File: src/rtl/regfile_wb_queue.sv
// regfile_wb_queue
// Writeback buffer sitting in front of a 16-entry, two-write-port register
// file. Results from the ALU channel (A) and the load channel (M) are queued
// in arrival order (A before M within a cycle). Up to two of the oldest
// entries are drained per cycle onto write ports Rd (oldest) and Rs
// (second oldest). A pending-write lookup lets decode see whether a register
// still has an undrained result.
//
// Ports
//   i_Clock, i_Reset_n          clock, asynchronous active-low reset
//   i_A_Valid/Addr/Data         channel A result, o_A_Ready handshake
//   i_M_Valid/Addr/Data         channel M result, o_M_Ready handshake
//   i_Drain_En                  permit draining this cycle
//   o_Rd_Wen/Addr/Data          register file write port Rd (oldest entry)
//   o_Rs_Wen/Addr/Data          register file write port Rs (second oldest)
//   i_Pend_Addr, o_Pend_Hit     pending-write lookup
//   o_Count                     queue occupancy
//   o_Addr_Err                  sticky: an out-of-range address was dropped
module regfile_wb_queue #(
  parameter int DEPTH = 4,
  parameter int DW    = 16,
  parameter int AW    = 7,
  parameter int NREG  = 16
) (
  input  logic                     i_Clock,
  input  logic                     i_Reset_n,
  input  logic                     i_A_Valid,
  input  logic [AW-1:0]            i_A_Addr,
  input  logic [DW-1:0]            i_A_Data,
  output logic                     o_A_Ready,
  input  logic                     i_M_Valid,
  input  logic [AW-1:0]            i_M_Addr,
  input  logic [DW-1:0]            i_M_Data,
  output logic                     o_M_Ready,
  input  logic                     i_Drain_En,
  output logic                     o_Rd_Wen,
  output logic [AW-1:0]            o_Rd_Addr,
  output logic [DW-1:0]            o_Rd_Data,
  output logic                     o_Rs_Wen,
  output logic [AW-1:0]            o_Rs_Addr,
  output logic [DW-1:0]            o_Rs_Data,
  input  logic [AW-1:0]            i_Pend_Addr,
  output logic                     o_Pend_Hit,
  output logic [$clog2(DEPTH):0]   o_Count,
  output logic                     o_Addr_Err
);

  localparam int PW = $clog2(DEPTH);
  localparam int CW = PW + 1;

  logic [AW-1:0] r_addr [DEPTH];
  logic [DW-1:0] r_data [DEPTH];
  logic [PW-1:0] r_wr_ptr;
  logic [PW-1:0] r_rd_ptr;
  logic [CW-1:0] r_count;
  logic          r_addr_err;

  logic [CW-1:0] w_free;
  logic          w_a_ready;
  logic          w_m_ready;
  logic          w_a_acc;
  logic          w_m_acc;
  logic          w_a_push;
  logic          w_m_push;
  logic [PW-1:0] w_m_idx;
  logic [PW-1:0] w_rs_idx;
  logic          w_rd_wen;
  logic          w_rs_wen;
  logic          w_pend_hit;

  // Free space is judged on registered occupancy only, so a pop in the same
  // cycle never opens a slot for an incoming result.
  assign w_free    = CW'(DEPTH) - r_count;
  assign w_a_ready = (w_free >= CW'(1));
  assign w_m_ready = i_A_Valid ? (w_free >= CW'(2)) : (w_free >= CW'(1));

  assign w_a_acc  = i_A_Valid & w_a_ready;
  assign w_m_acc  = i_M_Valid & w_m_ready;
  // Out-of-range destinations complete their handshake but are dropped.
  assign w_a_push = w_a_acc & (i_A_Addr < AW'(NREG));
  assign w_m_push = w_m_acc & (i_M_Addr < AW'(NREG));

  // M lands behind A when both are enqueued in the same cycle.
  assign w_m_idx  = r_wr_ptr + PW'(w_a_push);
  assign w_rs_idx = r_rd_ptr + PW'(1);

  assign w_rd_wen = i_Drain_En & (r_count >= CW'(1));
  assign w_rs_wen = i_Drain_En & (r_count >= CW'(2));

  // Pending lookup: an entry is live when its distance from the read pointer
  // is below the occupancy; entries being popped this cycle still count.
  always_comb begin
    w_pend_hit = 1'b0;
    for (int i = 0; i < DEPTH; i++) begin
      w_pend_hit = w_pend_hit |
                   (({1'b0, PW'(i) - r_rd_ptr} < r_count) &&
                    (r_addr[i] == i_Pend_Addr));
    end
  end

  // Entry storage: write accepted, in-range results into free slots.
  always_ff @(posedge i_Clock or negedge i_Reset_n) begin
    if (!i_Reset_n) begin
      for (int i = 0; i < DEPTH; i++) begin
        r_addr[i] <= {AW{1'b0}};
        r_data[i] <= {DW{1'b0}};
      end
    end else begin
      if (w_a_push) begin
        r_addr[r_wr_ptr] <= i_A_Addr;
        r_data[r_wr_ptr] <= i_A_Data;
      end
      if (w_m_push) begin
        r_addr[w_m_idx] <= i_M_Addr;
        r_data[w_m_idx] <= i_M_Data;
      end
    end
  end

  // Pointers, occupancy and the sticky address-error flag.
  always_ff @(posedge i_Clock or negedge i_Reset_n) begin
    if (!i_Reset_n) begin
      r_wr_ptr   <= {PW{1'b0}};
      r_rd_ptr   <= {PW{1'b0}};
      r_count    <= {CW{1'b0}};
      r_addr_err <= 1'b0;
    end else begin
      r_wr_ptr <= r_wr_ptr + PW'(w_a_push) + PW'(w_m_push);
      r_rd_ptr <= r_rd_ptr + PW'(w_rd_wen) + PW'(w_rs_wen);
      r_count  <= r_count + CW'(w_a_push) + CW'(w_m_push)
                          - CW'(w_rd_wen) - CW'(w_rs_wen);
      if ((w_a_acc && !w_a_push) || (w_m_acc && !w_m_push)) begin
        r_addr_err <= 1'b1;
      end
    end
  end

  assign o_A_Ready  = w_a_ready;
  assign o_M_Ready  = w_m_ready;
  assign o_Rd_Wen   = w_rd_wen;
  assign o_Rd_Addr  = r_addr[r_rd_ptr];
  assign o_Rd_Data  = r_data[r_rd_ptr];
  assign o_Rs_Wen   = w_rs_wen;
  assign o_Rs_Addr  = r_addr[w_rs_idx];
  assign o_Rs_Data  = r_data[w_rs_idx];
  assign o_Pend_Hit = w_pend_hit;
  assign o_Count    = r_count;
  assign o_Addr_Err = r_addr_err;

endmodule

File: config.mk
export PLATFORM = ihp-sg13g2
export DESIGN_NAME = regfile_wb_queue
export DESIGN_NICKNAME = d
export VERILOG_FILES = /design/src/rtl/regfile_wb_queue.sv
export SDC_FILE = /design/constraint.sdc
export NUM_CORES = 1
export LEC_CHECK = 0
export ABC_AREA = 1
export BUFFER_PORTS_ARGS = -buffer_cell sg13g2_buf_2
export CAP_MARGIN = 20
export CORE_AREA = 18 18 242 245
export CTS_CLUSTER_SIZE = 6
export DETAILED_ROUTE_END_ITERATION = 12
export DIE_AREA = 0 0 260 263
export HOLD_SLACK_MARGIN = 0.05
export PLACE_DENSITY = 0.46
export SLEW_MARGIN = 10
export SYNTH_ARGS = -nofsm -noshare
export SYNTH_HDL_FRONTEND = slang
export SYNTH_SLANG_ARGS = --single-unit
File: constraint.sdc
create_clock -name i_Clock -period 2.8 [get_ports i_Clock]
set_input_delay 0.28 -clock i_Clock [delete_from_list [all_inputs] [get_ports i_Clock]]
set_output_delay 0.28 -clock i_Clock [all_outputs]
set_load 0.01 [all_outputs]
==> metrics.md, run 1 <==
| Metric | Value |
|---|---|
| GP Congestion | `around 0.50` |
| Area taken by multi-input logic gates | `roughly 6300 um^2` |
| Clock share of power | `a little under a fifth` |
| Largest net degree at the start of global routing | `17` |
| Clk buf depth | `2` |
| Final WL | `around 35 mm` |
| Clock Sinks | `100` |
| Setup crit end kind | `primary output` |
| Seq. cell area | `4900 um^2` |
| Vias | `~6600` |
| Setup repair bufs after CTS | `0` |
| TritonRoute pass-1 iters | `4` |
| R2R depth | `10` |
| I/O Buffers | `112` |
| Crit path time final | `about 2.0 ns` |
| Die area | `around 70000 um^2` |
| CP startpoint | `r_rd_ptr[0]` |
| Critical path arrival | `1.72 ns` |
| Hold buffers post-CTS | `0` |
| Gate power share | `approximately 38%` |
| Max Cap Viol | `0` |
| Crit path largest cell delay | `about 0.31 ns` |
| Setup TNS | `0 ns` |
| Commonest non-fill, non-tap cells in the layout | `202 x nor2_1, 145 x nand2_1, 116 x buf_2` |
| Ant diodes | `0` |
| Endpoints failing setup | `0` |
| Worst path cell trace | `nor2_1 > inv_1 > buf_1 > nand2b_1 > nand3_1 > buf_2` |
| Nets | `~1200` |
| DIE WIDTH | `around 260 um` |
| Htree depth | `4` |
| Final Hold Viols | `0` |
| DRT iter0 DRCs | `269` |
| Hold Path Cell Cnt | `3` |
| Clock Latency Late Sink | `0.30 ns` |
| Final worst slack | `a little under 0.8 ns` |
| Post-Syn Area | `between 10000 and 15000 um^2` |
| P_leak | `between 2000 and 2500 nW` |
| RSZ-0062 raised after global routing | `false` |
| Area grow syn2layout | `15.0%` |
| GRT Util Overall | `6.74%` |
| Synth Register Bits | `100` |
| Relative slew slack | `85.6%` |
| Power Density | `about 510 nW/um^2` |
| Number of buffers created by CTS | `17` |
| Reg power frac | `44.1%` |
| Worst clock skew | `between 0.002 and 0.0025 ns` |
| Crit path launch type | `flip-flop` |
| Total core area | `roughly 50000 um^2` |
| Post-synthesis sequential area ratio | `roughly two fifths` |
| IO Count | `between 100 and 150` |
| P_sw | `around 0.0025 W` |
| Std-Cell Rows | `between 50 and 60` |
| CTS tree | `built` |
| Syn_nets | `about 1000` |
| Mean Syn Cell Area | `~13 um^2` |
| First-pass GRT wire length | `around 52 mm` |
| Leading cell type in the layout, fill and taps excluded | `nor2_1` |
| Failing checks | `max-fanout violations` |
| Metal3 wire length | `approximately 16 mm` |
| Max-fanout violation count | `1` |
| WS Path Type | `flip-flop to primary output` |
| Top sig layer | `Metal5` |
| Fmax | `between 0.4 and 0.5 GHz` |
| Reg clk slew, reported paths | `approximately 0.03 ns` |
| Fillers | `around 3500` |
| Initial antenna violation count | `0` |
| Synthesized instance count | `971` |
| Hold path startpoint | `i_M_Data[5]` |
| Hold Crit Class | `input pin to flip-flop` |
| Status | `finished, violations left` |
| Wl on Metal2 | `18.6 mm` |
| Worst-margin pin slew | `0.361 ns` |
| WL/cell | `roughly 30 um` |
| VDD IR max | `4.57 mV` |
| Warnings, synthesis | `1` |
| Root buf cell | `buf_8` |
| Reg2reg setup slack | `approximately 0.94 ns` |
| DRC viols | `0` |
| # Taps | `0` |
| Vias in the first global route | `between 6000 and 7000` |
| Metal4 WL | `483 um` |
| R2R Path Start | `o_Count[0]` |
| GR Overflow Total | `0` |
| Int Pwr | `0.00480 W` |
| Post-synth cell types | `28` |
| Die H | `~260 um` |
| Initial Util | `roughly a quarter` |
| Slew Viols, Final | `0` |
| Worst slack, placed | `0.915 ns` |
| CTS resizes | `0` |
| Period utilization | `between 70% and 80%` |
| CP Data Required Time | `around 2.5 ns` |
| Share of layout cells above drive strength 1 | `around 16%` |
| Antenna Nets Post-Route | `0` |
| Min Hold Slack | `just under 0.2 ns` |
| Vias per cell | `5.79` |
| CP max-delay cell | `nor2_1` |
| Sw frac | `34.2%` |
| Detailed-placement wirelength estimate | `27.5 mm` |
| Crit path max fanout | `8` |
==> worst paths after layout <==
check / end
min reg2reg: r_data[8]
max: o_Rs_Data[15]
max in group asynchronous: r_addr[11]
max reg2reg: r_data[60]
min in group asynchronous: r_data[51]
min: r_data[37]
==> metrics by stage <==
stage                     instance area, um^2  util [%]  std cells  power, W
after detailed placement                13400      26.8       1119   0.00604
after global placement                  13400      26.8       1119   0.00603
after global routing                    14200      28.5       1148   0.00780
final                                   14200      28.5       1148   0.00729
after CTS                               14200      28.5       1148   0.00740
after floorplan                         12300         -        971   0.00481
==> per-layer routing <==
metal,global-route usage (%),vias up
Metal5,0,-
Metal4,0,2
Metal3,11.1,68
Metal2,16.4,3055
Metal1,-,3519
==> synthesized netlist by cell type (all sizes together) <==
library cell,instances,area (um^2)
nand3,72,653
nor3,5,52.6
inv,89,486
buf,63,706
dfrbpq,100,4900
nor4,4,43.5
xnor2,11,160
nor2b,11,103
nor2,208,1530
and2,1,9.07
xor2,23,334
nand4,1,10.9
a22oi,26,282
nand2,189,1530
a21o,3,38.1
a21oi,67,613
o21ai,77,699
nand2b,21,191
==> flip-flops by register name (all words and copies together), names as in the netlist <==
name,flops
r_data,64
r_wr_ptr,2
r_addr,28
o_Addr_Err,1
o_Count,3
r_rd_ptr,2
==> critical path: cells and delay by family (launching register included) <==
family | cells | cell delay, ns
buffers and inverters | 3 | 0.67
DFF | 1 | 0.21
and+or+nand+nor | 3 | 0.54
==> power groups by stage <==
stage	logic, W	registers (W)	clock network, W
after detailed placement	0.00280	0.00324	0
after floorplan	0.00172	0.00308	0
after global routing	0.00310	0.00329	0.00142
after CTS	0.00281	0.00323	0.00136
after global placement	0.00278	0.00325	0
final	0.00273	0.00322	0.00134
==> layout make-up <==
cell class | instances | share of cell area (%)
clock buffers | 17 | 5.28
clock inverters | 12 | 0.460
inverters | 89 | 3.43
multi-input cells | 719 | 44.0
flip-flops and latches | 100 | 34.5
repair buffers | 211 | 12.3
==> kinds of logic after synthesis <==
group,Yosys count,share of synthesized area (%)
simple gates,512,33.4
buf+inv,152,9.66
flops,100,39.7
compound gates,173,13.2
xor+xnor,34,4.00
Note: power is estimated with default switching activity, not from simulation.
==> run 2: changes to the inputs <==
--- a/config.mk
+++ b/config.mk
@@ -13,7 +13,7 @@
 export DETAILED_ROUTE_END_ITERATION = 12
 export DIE_AREA = 0 0 260 263
 export HOLD_SLACK_MARGIN = 0.05
-export PLACE_DENSITY = 0.46
+export PLACE_DENSITY = 0.47
 export SLEW_MARGIN = 10
 export SYNTH_ARGS = -nofsm -noshare
 export SYNTH_HDL_FRONTEND = slang
==> constraint.sdc (replaced) <==
create_clock -name i_Clock -period 1.8 [get_ports i_Clock]
set_input_delay 0.18 -clock i_Clock [delete_from_list [all_inputs] [get_ports i_Clock]]
set_output_delay 0.18 -clock i_Clock [all_outputs]
set_load 0.01 [all_outputs]
==> metrics.md, run 2 (same netlist as run 1, synthesis figures left out) <==
| Metric | Value |
|---|---|
| Endpoints failing setup | `0 (unchanged)` |
| Final Core Density | `28.9% (was 28.5%)` |
| Crit path launch type | `flip-flop (unchanged)` |
| Failing checks | `max-fanout violations (unchanged)` |
| Ant diodes | `0 (unchanged)` |
| Die H | `263 um (unchanged)` |
| Largest register FFs | `64 (unchanged)` |
| Std-Cell Rows | `59 (unchanged)` |
| First-pass GRT wire length | `50.7 mm (was 51.9 mm)` |
| Hold path startpoint | `i_M_Data[8] (was i_M_Data[5])` |
| Reg2reg setup slack | `0.28 ns (was 0.94 ns)` |
| Crit path max fanout | `7 (was 8)` |
| CTS tree | `built (unchanged)` |
| Int Pwr | `0.00754 W (was 0.00480 W)` |
| Leading cell type in the layout, fill and taps excluded | `nor2_1 (unchanged)` |
| Slew Viols, Final | `0 (unchanged)` |
| Clock share of power | `18.1% (was 18.4%)` |
| Antenna Nets Post-Route | `0 (unchanged)` |
| Crit path time final | `between 1.5 and 2 ns` |
| Nets | `1213 (was 1196)` |
| Largest Register | `r_data (unchanged)` |
| Vias in the first global route | `6927 (was 6997)` |
| Gate power share | `37.9% (was 37.5%)` |
| P_leak | `2260 nW (was 2280 nW)` |
| IO Count | `113 (unchanged)` |
| CP max-delay cell | `dfrbpq_1 (was nor2_1)` |
| Area grow syn2layout | `17.0% (was 15.0%)` |
| Metal4 WL | `409 um (was 483 um)` |
| I/O Buffers | `112 (unchanged)` |
| Status | `finished, violations left (unchanged)` |
| Reg clk slew, reported paths | `0.03 ns (about the same)` |
| Setup crit end kind | `primary output (unchanged)` |
| Total core area | `49900 um^2 (unchanged)` |
| Share of layout cells above drive strength 1 | `18.1% (was 16.3%)` |
| Initial antenna violation count | `0 (unchanged)` |
| WS Path Type | `flip-flop to primary output (unchanged)` |
| TritonRoute pass-1 iters | `4 (unchanged)` |
| DIE WIDTH | `260 um (unchanged)` |
| Reg2Reg Capture Point | `r_data[46] (was r_data[60])` |
| Die area | `68400 um^2 (unchanged)` |
| Number of buffers created by CTS | `17 (unchanged)` |
| CP startpoint | `r_rd_ptr[1] (was r_rd_ptr[0])` |
| Final WL | `34.1 mm (was 34.8 mm)` |
| Wl on Metal2 | `18.1 mm (was 18.6 mm)` |
| Final worst slack | `0.154 ns (was 0.795 ns)` |
| Min-Delay Endpoint | `r_data[40] (was r_data[37])` |
| Worst-margin pin slew | `0.313 ns (was 0.361 ns)` |
| Clk buf depth | `2 (unchanged)` |
| Min Hold Slack | `0.0895 ns (was 0.195 ns)` |
| RSZ-0062 raised after global routing | `false (unchanged)` |
| GRT Util Overall | `6.58% (was 6.74%)` |
| Max Cap Viol | `0 (unchanged)` |
| Worst slack, placed | `0.105 ns (was 0.915 ns)` |
| Relative slew slack | `87.5% (was 85.6%)` |
| Largest net degree at the start of global routing | `17 (unchanged)` |
| DRC viols | `0 (unchanged)` |
| Htree depth | `4 (unchanged)` |
| Initial Util | `24.7% (unchanged)` |
| Metal3 wire length | `15.6 mm (was 15.7 mm)` |
| Critical path arrival | `1.47 ns (was 1.72 ns)` |
| Crit path largest cell delay | `0.19 ns (was 0.31 ns)` |
| CP Data Required Time | `1.62 ns (was 2.52 ns)` |
| # Taps | `0 (unchanged)` |
| WL/cell | `29.3 um (was 30.3 um)` |
| Reg power frac | `44.0% (was 44.1%)` |
| Root buf cell | `buf_8 (unchanged)` |
| Vias per cell | `5.79 (about the same)` |
| Worst clock skew | `0.00969 ns (was 0.00235 ns)` |
| Clock Sinks | `100 (unchanged)` |
| Fmax | `around 0.61 GHz` |
| Worst path cell trace | `inv_1 > buf_2 > buf_1 > o21ai_1 > nand3_1 > nand3_1 > nand2_1 > nor2_1 > nand2_1 > buf_2 (was nor2_1 > inv_1 > buf_1 > nand2b_1 > nand3_1 > buf_2)` |
| R2R depth | `9 (was 10)` |
| GR Overflow Total | `0 (unchanged)` |
| P_sw | `0.00386 W (was 0.00249 W)` |
| Detailed-placement wirelength estimate | `27.4 mm (was 27.5 mm)` |
| GP Congestion | `0.511 (was 0.498)` |
| Commonest non-fill, non-tap cells in the layout | `202 x nor2_1, 144 x nand2_1, 128 x buf_2 (was 202 x nor2_1, 145 x nand2_1, 116 x buf_2)` |
| Hold Crit Class | `input pin to flip-flop (unchanged)` |
| Vias | `6747 (was 6644)` |
| Final Hold Viols | `0 (unchanged)` |
| Period utilization | `91.5%` |
| Fillers | `3543 (was 3519)` |
| DRT iter0 DRCs | `323 (was 269)` |
| Power Density | `790 nW/um^2 (was 514 nW/um^2)` |
| Max-fanout violation count | `1 (unchanged)` |
| Clock Latency Late Sink | `0.31 ns (was 0.30 ns)` |
| Hold Path Cell Cnt | `3 (unchanged)` |
| VDD IR max | `19.9 mV (was 4.57 mV)` |
| R2R Path Start | `o_Count[0] (unchanged)` |
| Sw frac | `33.9% (was 34.2%)` |
| Setup TNS | `0 ns (unchanged)` |
-- run 2: changes by cell type in the layout (fill, tap and decap cells not counted) --
cell / delta
buf_2: +12
buf_8: +4
buf_4: +3
buf_1: -2
dfrbpq_1: -2
dfrbpq_2: +2
inv_1: -2
inv_2: +2
nand2_1: -1
nand2_2: +1
-- run 2: routing by layer --
metal	vias up	GRT usage, %	part of all wire [%]
Metal3	94	10.9	46
Metal4	7	0	1.2
Metal5	-	0	0.050
Metal1	3555	-	-
Metal2	3091	16.0	53
-- run 2: power groups by stage --
stage | Clock, W | Sequential (W) | Combinational [W]
global route | 0.00219 | 0.00512 | 0.00487
finish | 0.00207 | 0.00501 | 0.00432
CTS | 0.00210 | 0.00501 | 0.00439
floorplan | 0 | 0.00480 | 0.00268
detailed placement | 0 | 0.00504 | 0.00436
global placement | 0 | 0.00505 | 0.00434
-- run 2: how the worst max path moves through the flow --
stage | depth (start not counted) | to
3_5_place_dp | 12 | r_data[22]
4_1_cts | 7 | o_Rs_Data[9]
6_report | 10 | o_Pend_Hit
3_3_place_gp | 12 | r_data[18]
2_1_floorplan | 11 | r_addr[0]
5_1_grt | 7 | o_Rd_Data[11]
-- run 2: area by class of cell --
| cell class | count | area (um^2) | share of cell area [%] |
|---|---|---|---|
| multi-input cells | 719 | 6260 | 43.3 |
| flip-flops and latches | 100 | 4900 | 34.0 |
| repair buffers | 228 | 1970 | 13.7 |
| clock buffers | 17 | 749 | 5.19 |
| inverters | 89 | 490 | 3.39 |
| clock inverters | 12 | 65.3 | 0.452 |
-- run 2: what timing repair did --
action	in CTS	in global routing
hold buffers	0	0
resized for setup	0	11
endpoints found under the setup margin	0	52
setup buffers	0	0
-- run 2: stage by stage --
stage | cells | power [W] | cell area (um^2)
detailed placement | 1136 | 0.00940 | 13600
CTS | 1165 | 0.0115 | 14400
global placement | 1136 | 0.00940 | 13600
floorplan | 971 | 0.00748 | 12300
finish | 1165 | 0.0114 | 14400
global route | 1165 | 0.0122 | 14400
-- run 2: critical path, delay by kind of cell, from the launching register on --
kind	cells	cell delay, ns
and+or+nand+nor	5	0.40
DFF	1	0.19
AOI/OAI and AO/OA	1	0.12
buffers and inverters	4	0.43
==> run 3: changes to the inputs <==
--- a/config.mk
+++ b/config.mk
@@ -8,10 +8,10 @@
 export ABC_AREA = 1
 export BUFFER_PORTS_ARGS = -buffer_cell sg13g2_buf_2
 export CAP_MARGIN = 20
-export CORE_AREA = 18 18 242 245
+export CORE_AREA = 18 18 177 337
 export CTS_CLUSTER_SIZE = 6
 export DETAILED_ROUTE_END_ITERATION = 12
-export DIE_AREA = 0 0 260 263
+export DIE_AREA = 0 0 195 355
 export HOLD_SLACK_MARGIN = 0.05
 export PLACE_DENSITY = 0.47
 export SLEW_MARGIN = 10
==> metrics.md, run 3 (same netlist as run 1, synthesis figures left out) <==
| Metric | Value |
|---|---|
| Worst path cell trace | `buf_1 > buf_1 > buf_1 > nor2_1 > o21ai_1 > buf_2 (was inv_1 > buf_2 > buf_1 > o21ai_1 > nand3_1 > nand3_1 > nand2_1 > nor2_1 > nand2_1 > buf_2)` |
| Antenna Nets Post-Route | `0 (unchanged)` |
| WS Path Type | `flip-flop to primary output (unchanged)` |
| Fmax | `0.619 GHz (was 0.607 GHz)` |
| Final WL | `32.5 mm (was 34.1 mm)` |
| Leading cell type in the layout, fill and taps excluded | `nor2_1 (unchanged)` |
| Reg power frac | `44.3% (was 44.0%)` |
| Nets | `1206 (was 1213)` |
| Crit path launch type | `flip-flop (unchanged)` |
| P_sw | `0.00378 W (was 0.00386 W)` |
| Crit path time final | `1.61 ns (was 1.65 ns)` |
| Clock Sinks | `100 (unchanged)` |
| VDD IR max | `57.0 mV (was 19.9 mV)` |
| Critical path arrival | `1.43 ns (was 1.47 ns)` |
| CTS tree | `built (unchanged)` |
| Max Cap Viol | `0 (unchanged)` |
| Clock share of power | `18.4% (was 18.1%)` |
| Ant diodes | `0 (unchanged)` |
| Worst clock skew | `0.00624 ns (was 0.00969 ns)` |
| Failing checks | `max-fanout violations (unchanged)` |
| Sw frac | `33.3% (was 33.9%)` |
| Die area | `69200 um^2 (was 68400 um^2)` |
| Worst-margin pin slew | `0.259 ns (was 0.313 ns)` |
| Vias | `6850 (was 6747)` |
| GP Congestion | `0.543 (was 0.511)` |
| Reg clk slew, reported paths | `0.03 ns (about the same)` |
| Vias in the first global route | `6830 (was 6927)` |
| Crit path largest cell delay | `0.28 ns (was 0.19 ns)` |
| Largest net degree at the start of global routing | `17 (unchanged)` |
| Endpoints failing setup | `0 (unchanged)` |
| Gate power share | `37.3% (was 37.9%)` |
| Clock Latency Late Sink | `0.22 ns (was 0.31 ns)` |
| CP max-delay cell | `dfrbpq_1 (unchanged)` |
| Hold Path Cell Cnt | `3 (unchanged)` |
| DIE WIDTH | `195 um (was 260 um)` |
| Final Core Density | `28.6% (was 28.9%)` |
| Clk buf depth | `2 (unchanged)` |
| IO Count | `113 (unchanged)` |
| Setup crit end kind | `primary output (unchanged)` |
| Vias per cell | `5.92 (was 5.79)` |
| Crit path max fanout | `8 (was 7)` |
| Commonest non-fill, non-tap cells in the layout | `202 x nor2_1, 145 x nand2_1, 125 x buf_2 (was 202 x nor2_1, 144 x nand2_1, 128 x buf_2)` |
| # Taps | `0 (unchanged)` |
| DRT iter0 DRCs | `369 (was 323)` |
| Slew Viols, Final | `0 (unchanged)` |
| Largest Register | `r_data (unchanged)` |
| P_leak | `2300 nW (was 2260 nW)` |
| Htree depth | `4 (unchanged)` |
| Setup TNS | `0 ns (unchanged)` |
| TritonRoute pass-1 iters | `4 (unchanged)` |
| WL/cell | `28.1 um (was 29.3 um)` |
| GRT Util Overall | `6.21% (was 6.58%)` |
| Most frequent CP cell | `buf_1` |
| Status | `finished, violations left (unchanged)` |
| Hold buffers post-CTS | `0 (unchanged)` |
| Fillers | `3521 (was 3543)` |
| CP Data Required Time | `1.62 ns (about the same)` |
| R2R depth | `12 (was 9)` |
| Largest register FFs | `64 (unchanged)` |
| Initial Util | `24.5% (was 24.7%)` |
| Total core area | `50300 um^2 (was 49900 um^2)` |
| Detailed-placement wirelength estimate | `26.6 mm (was 27.4 mm)` |
| Initial antenna violation count | `0 (unchanged)` |
| Relative slew slack | `89.7% (was 87.5%)` |
| Number of buffers created by CTS | `17 (unchanged)` |
| Std-Cell Rows | `84 (was 59)` |
| First-pass GRT wire length | `48.7 mm (was 50.7 mm)` |
| DRC viols | `0 (unchanged)` |
| Period utilization | `89.7% (was 91.5%)` |
| Power Density | `789 nW/um^2 (was 790 nW/um^2)` |
| GR Overflow Total | `0 (unchanged)` |
| I/O Buffers | `112 (unchanged)` |
| RSZ-0062 raised after global routing | `false (unchanged)` |
| Final Power | `0.0114 W (about the same)` |
| Max-fanout violation count | `1 (unchanged)` |
| Area grow syn2layout | `16.6% (was 17.0%)` |
| Final Hold Viols | `0 (unchanged)` |
| Int Pwr | `0.00757 W (was 0.00754 W)` |
| Root buf cell | `buf_16 (was buf_8)` |
| Die H | `355 um (was 263 um)` |
| Share of layout cells above drive strength 1 | `17.7% (was 18.1%)` |
| Hold Crit Class | `input pin to flip-flop (unchanged)` |
run 3: power groups by stage:
stage / Clock (W) / Combinational [W] / Sequential [W]
finish: 0.00210 / 0.00423 / 0.00503
global route: 0.00222 / 0.00476 / 0.00514
CTS: 0.00213 / 0.00431 / 0.00504
detailed placement: 0 / 0.00429 / 0.00506
global placement: 0 / 0.00423 / 0.00506
floorplan: 0 / 0.00268 / 0.00480
run 3: what timing repair did:
action	4_1_cts	5_1_grt
setup buffers	0	0
resized for setup	0	2
setup endpoints to repair	0	19
run 3: stage by stage:
step / hold slack (ns) / std cells / instance area, um^2 / setup WS, ns
3_5_place_dp: 0.298 / 1129 / 13600 / 0.188
5_1_grt: 0.153 / 1158 / 14400 / 0.0123
4_1_cts: 0.150 / 1158 / 14400 / 0.0545
2_1_floorplan: 0.277 / 971 / 12300 / 0.539
6_report: 0.175 / 1158 / 14400 / 0.185
3_3_place_gp: 0.299 / 1129 / 13600 / 0.253
run 3: area by class of cell:
cell class              count  area, um^2  area share [%]
inverters                  89         488            3.39
repair buffers            221        1920            13.3
clock buffers              17         771            5.36
clock inverters            12        65.3           0.454
flip-flops and latches    100        4900            34.0
multi-input cells         719        6250            43.4
run 3: metal layers:
layer / wire [um] / vias to the layer above / share of wire, % / track usage, %
Metal5: 2 / - / 0.0062 / 0
Metal4: 1540 / 4 / 4.7 / 0.292
Metal3: 15800 / 186 / 49 / 10.6
Metal2: 15100 / 3113 / 47 / 14.3
Metal1: - / 3547 / - / -
run 3: worst paths after layout:
kind                              from            to  slack [ns]
max                        r_rd_ptr[0]  o_Rd_Addr[3]        0.19
min                        i_M_Data[5]    r_data[37]        0.17
min in group asynchronous    i_Reset_n    r_addr[23]        0.39
max in group asynchronous    i_Reset_n   r_rd_ptr[0]        1.04
max reg2reg                 o_Count[0]    r_data[22]        0.20
min reg2reg                  r_data[5]     r_data[5]        0.31
run 3: worst max-delay path: cells and delay by family, from the launching register on:
kind / cells / cell delay (ns)
buffers and inverters: 4 / 0.73
and+or+nand+nor: 1 / 0.09
AOI/OAI and AO/OA: 1 / 0.12
DFF: 1 / 0.28
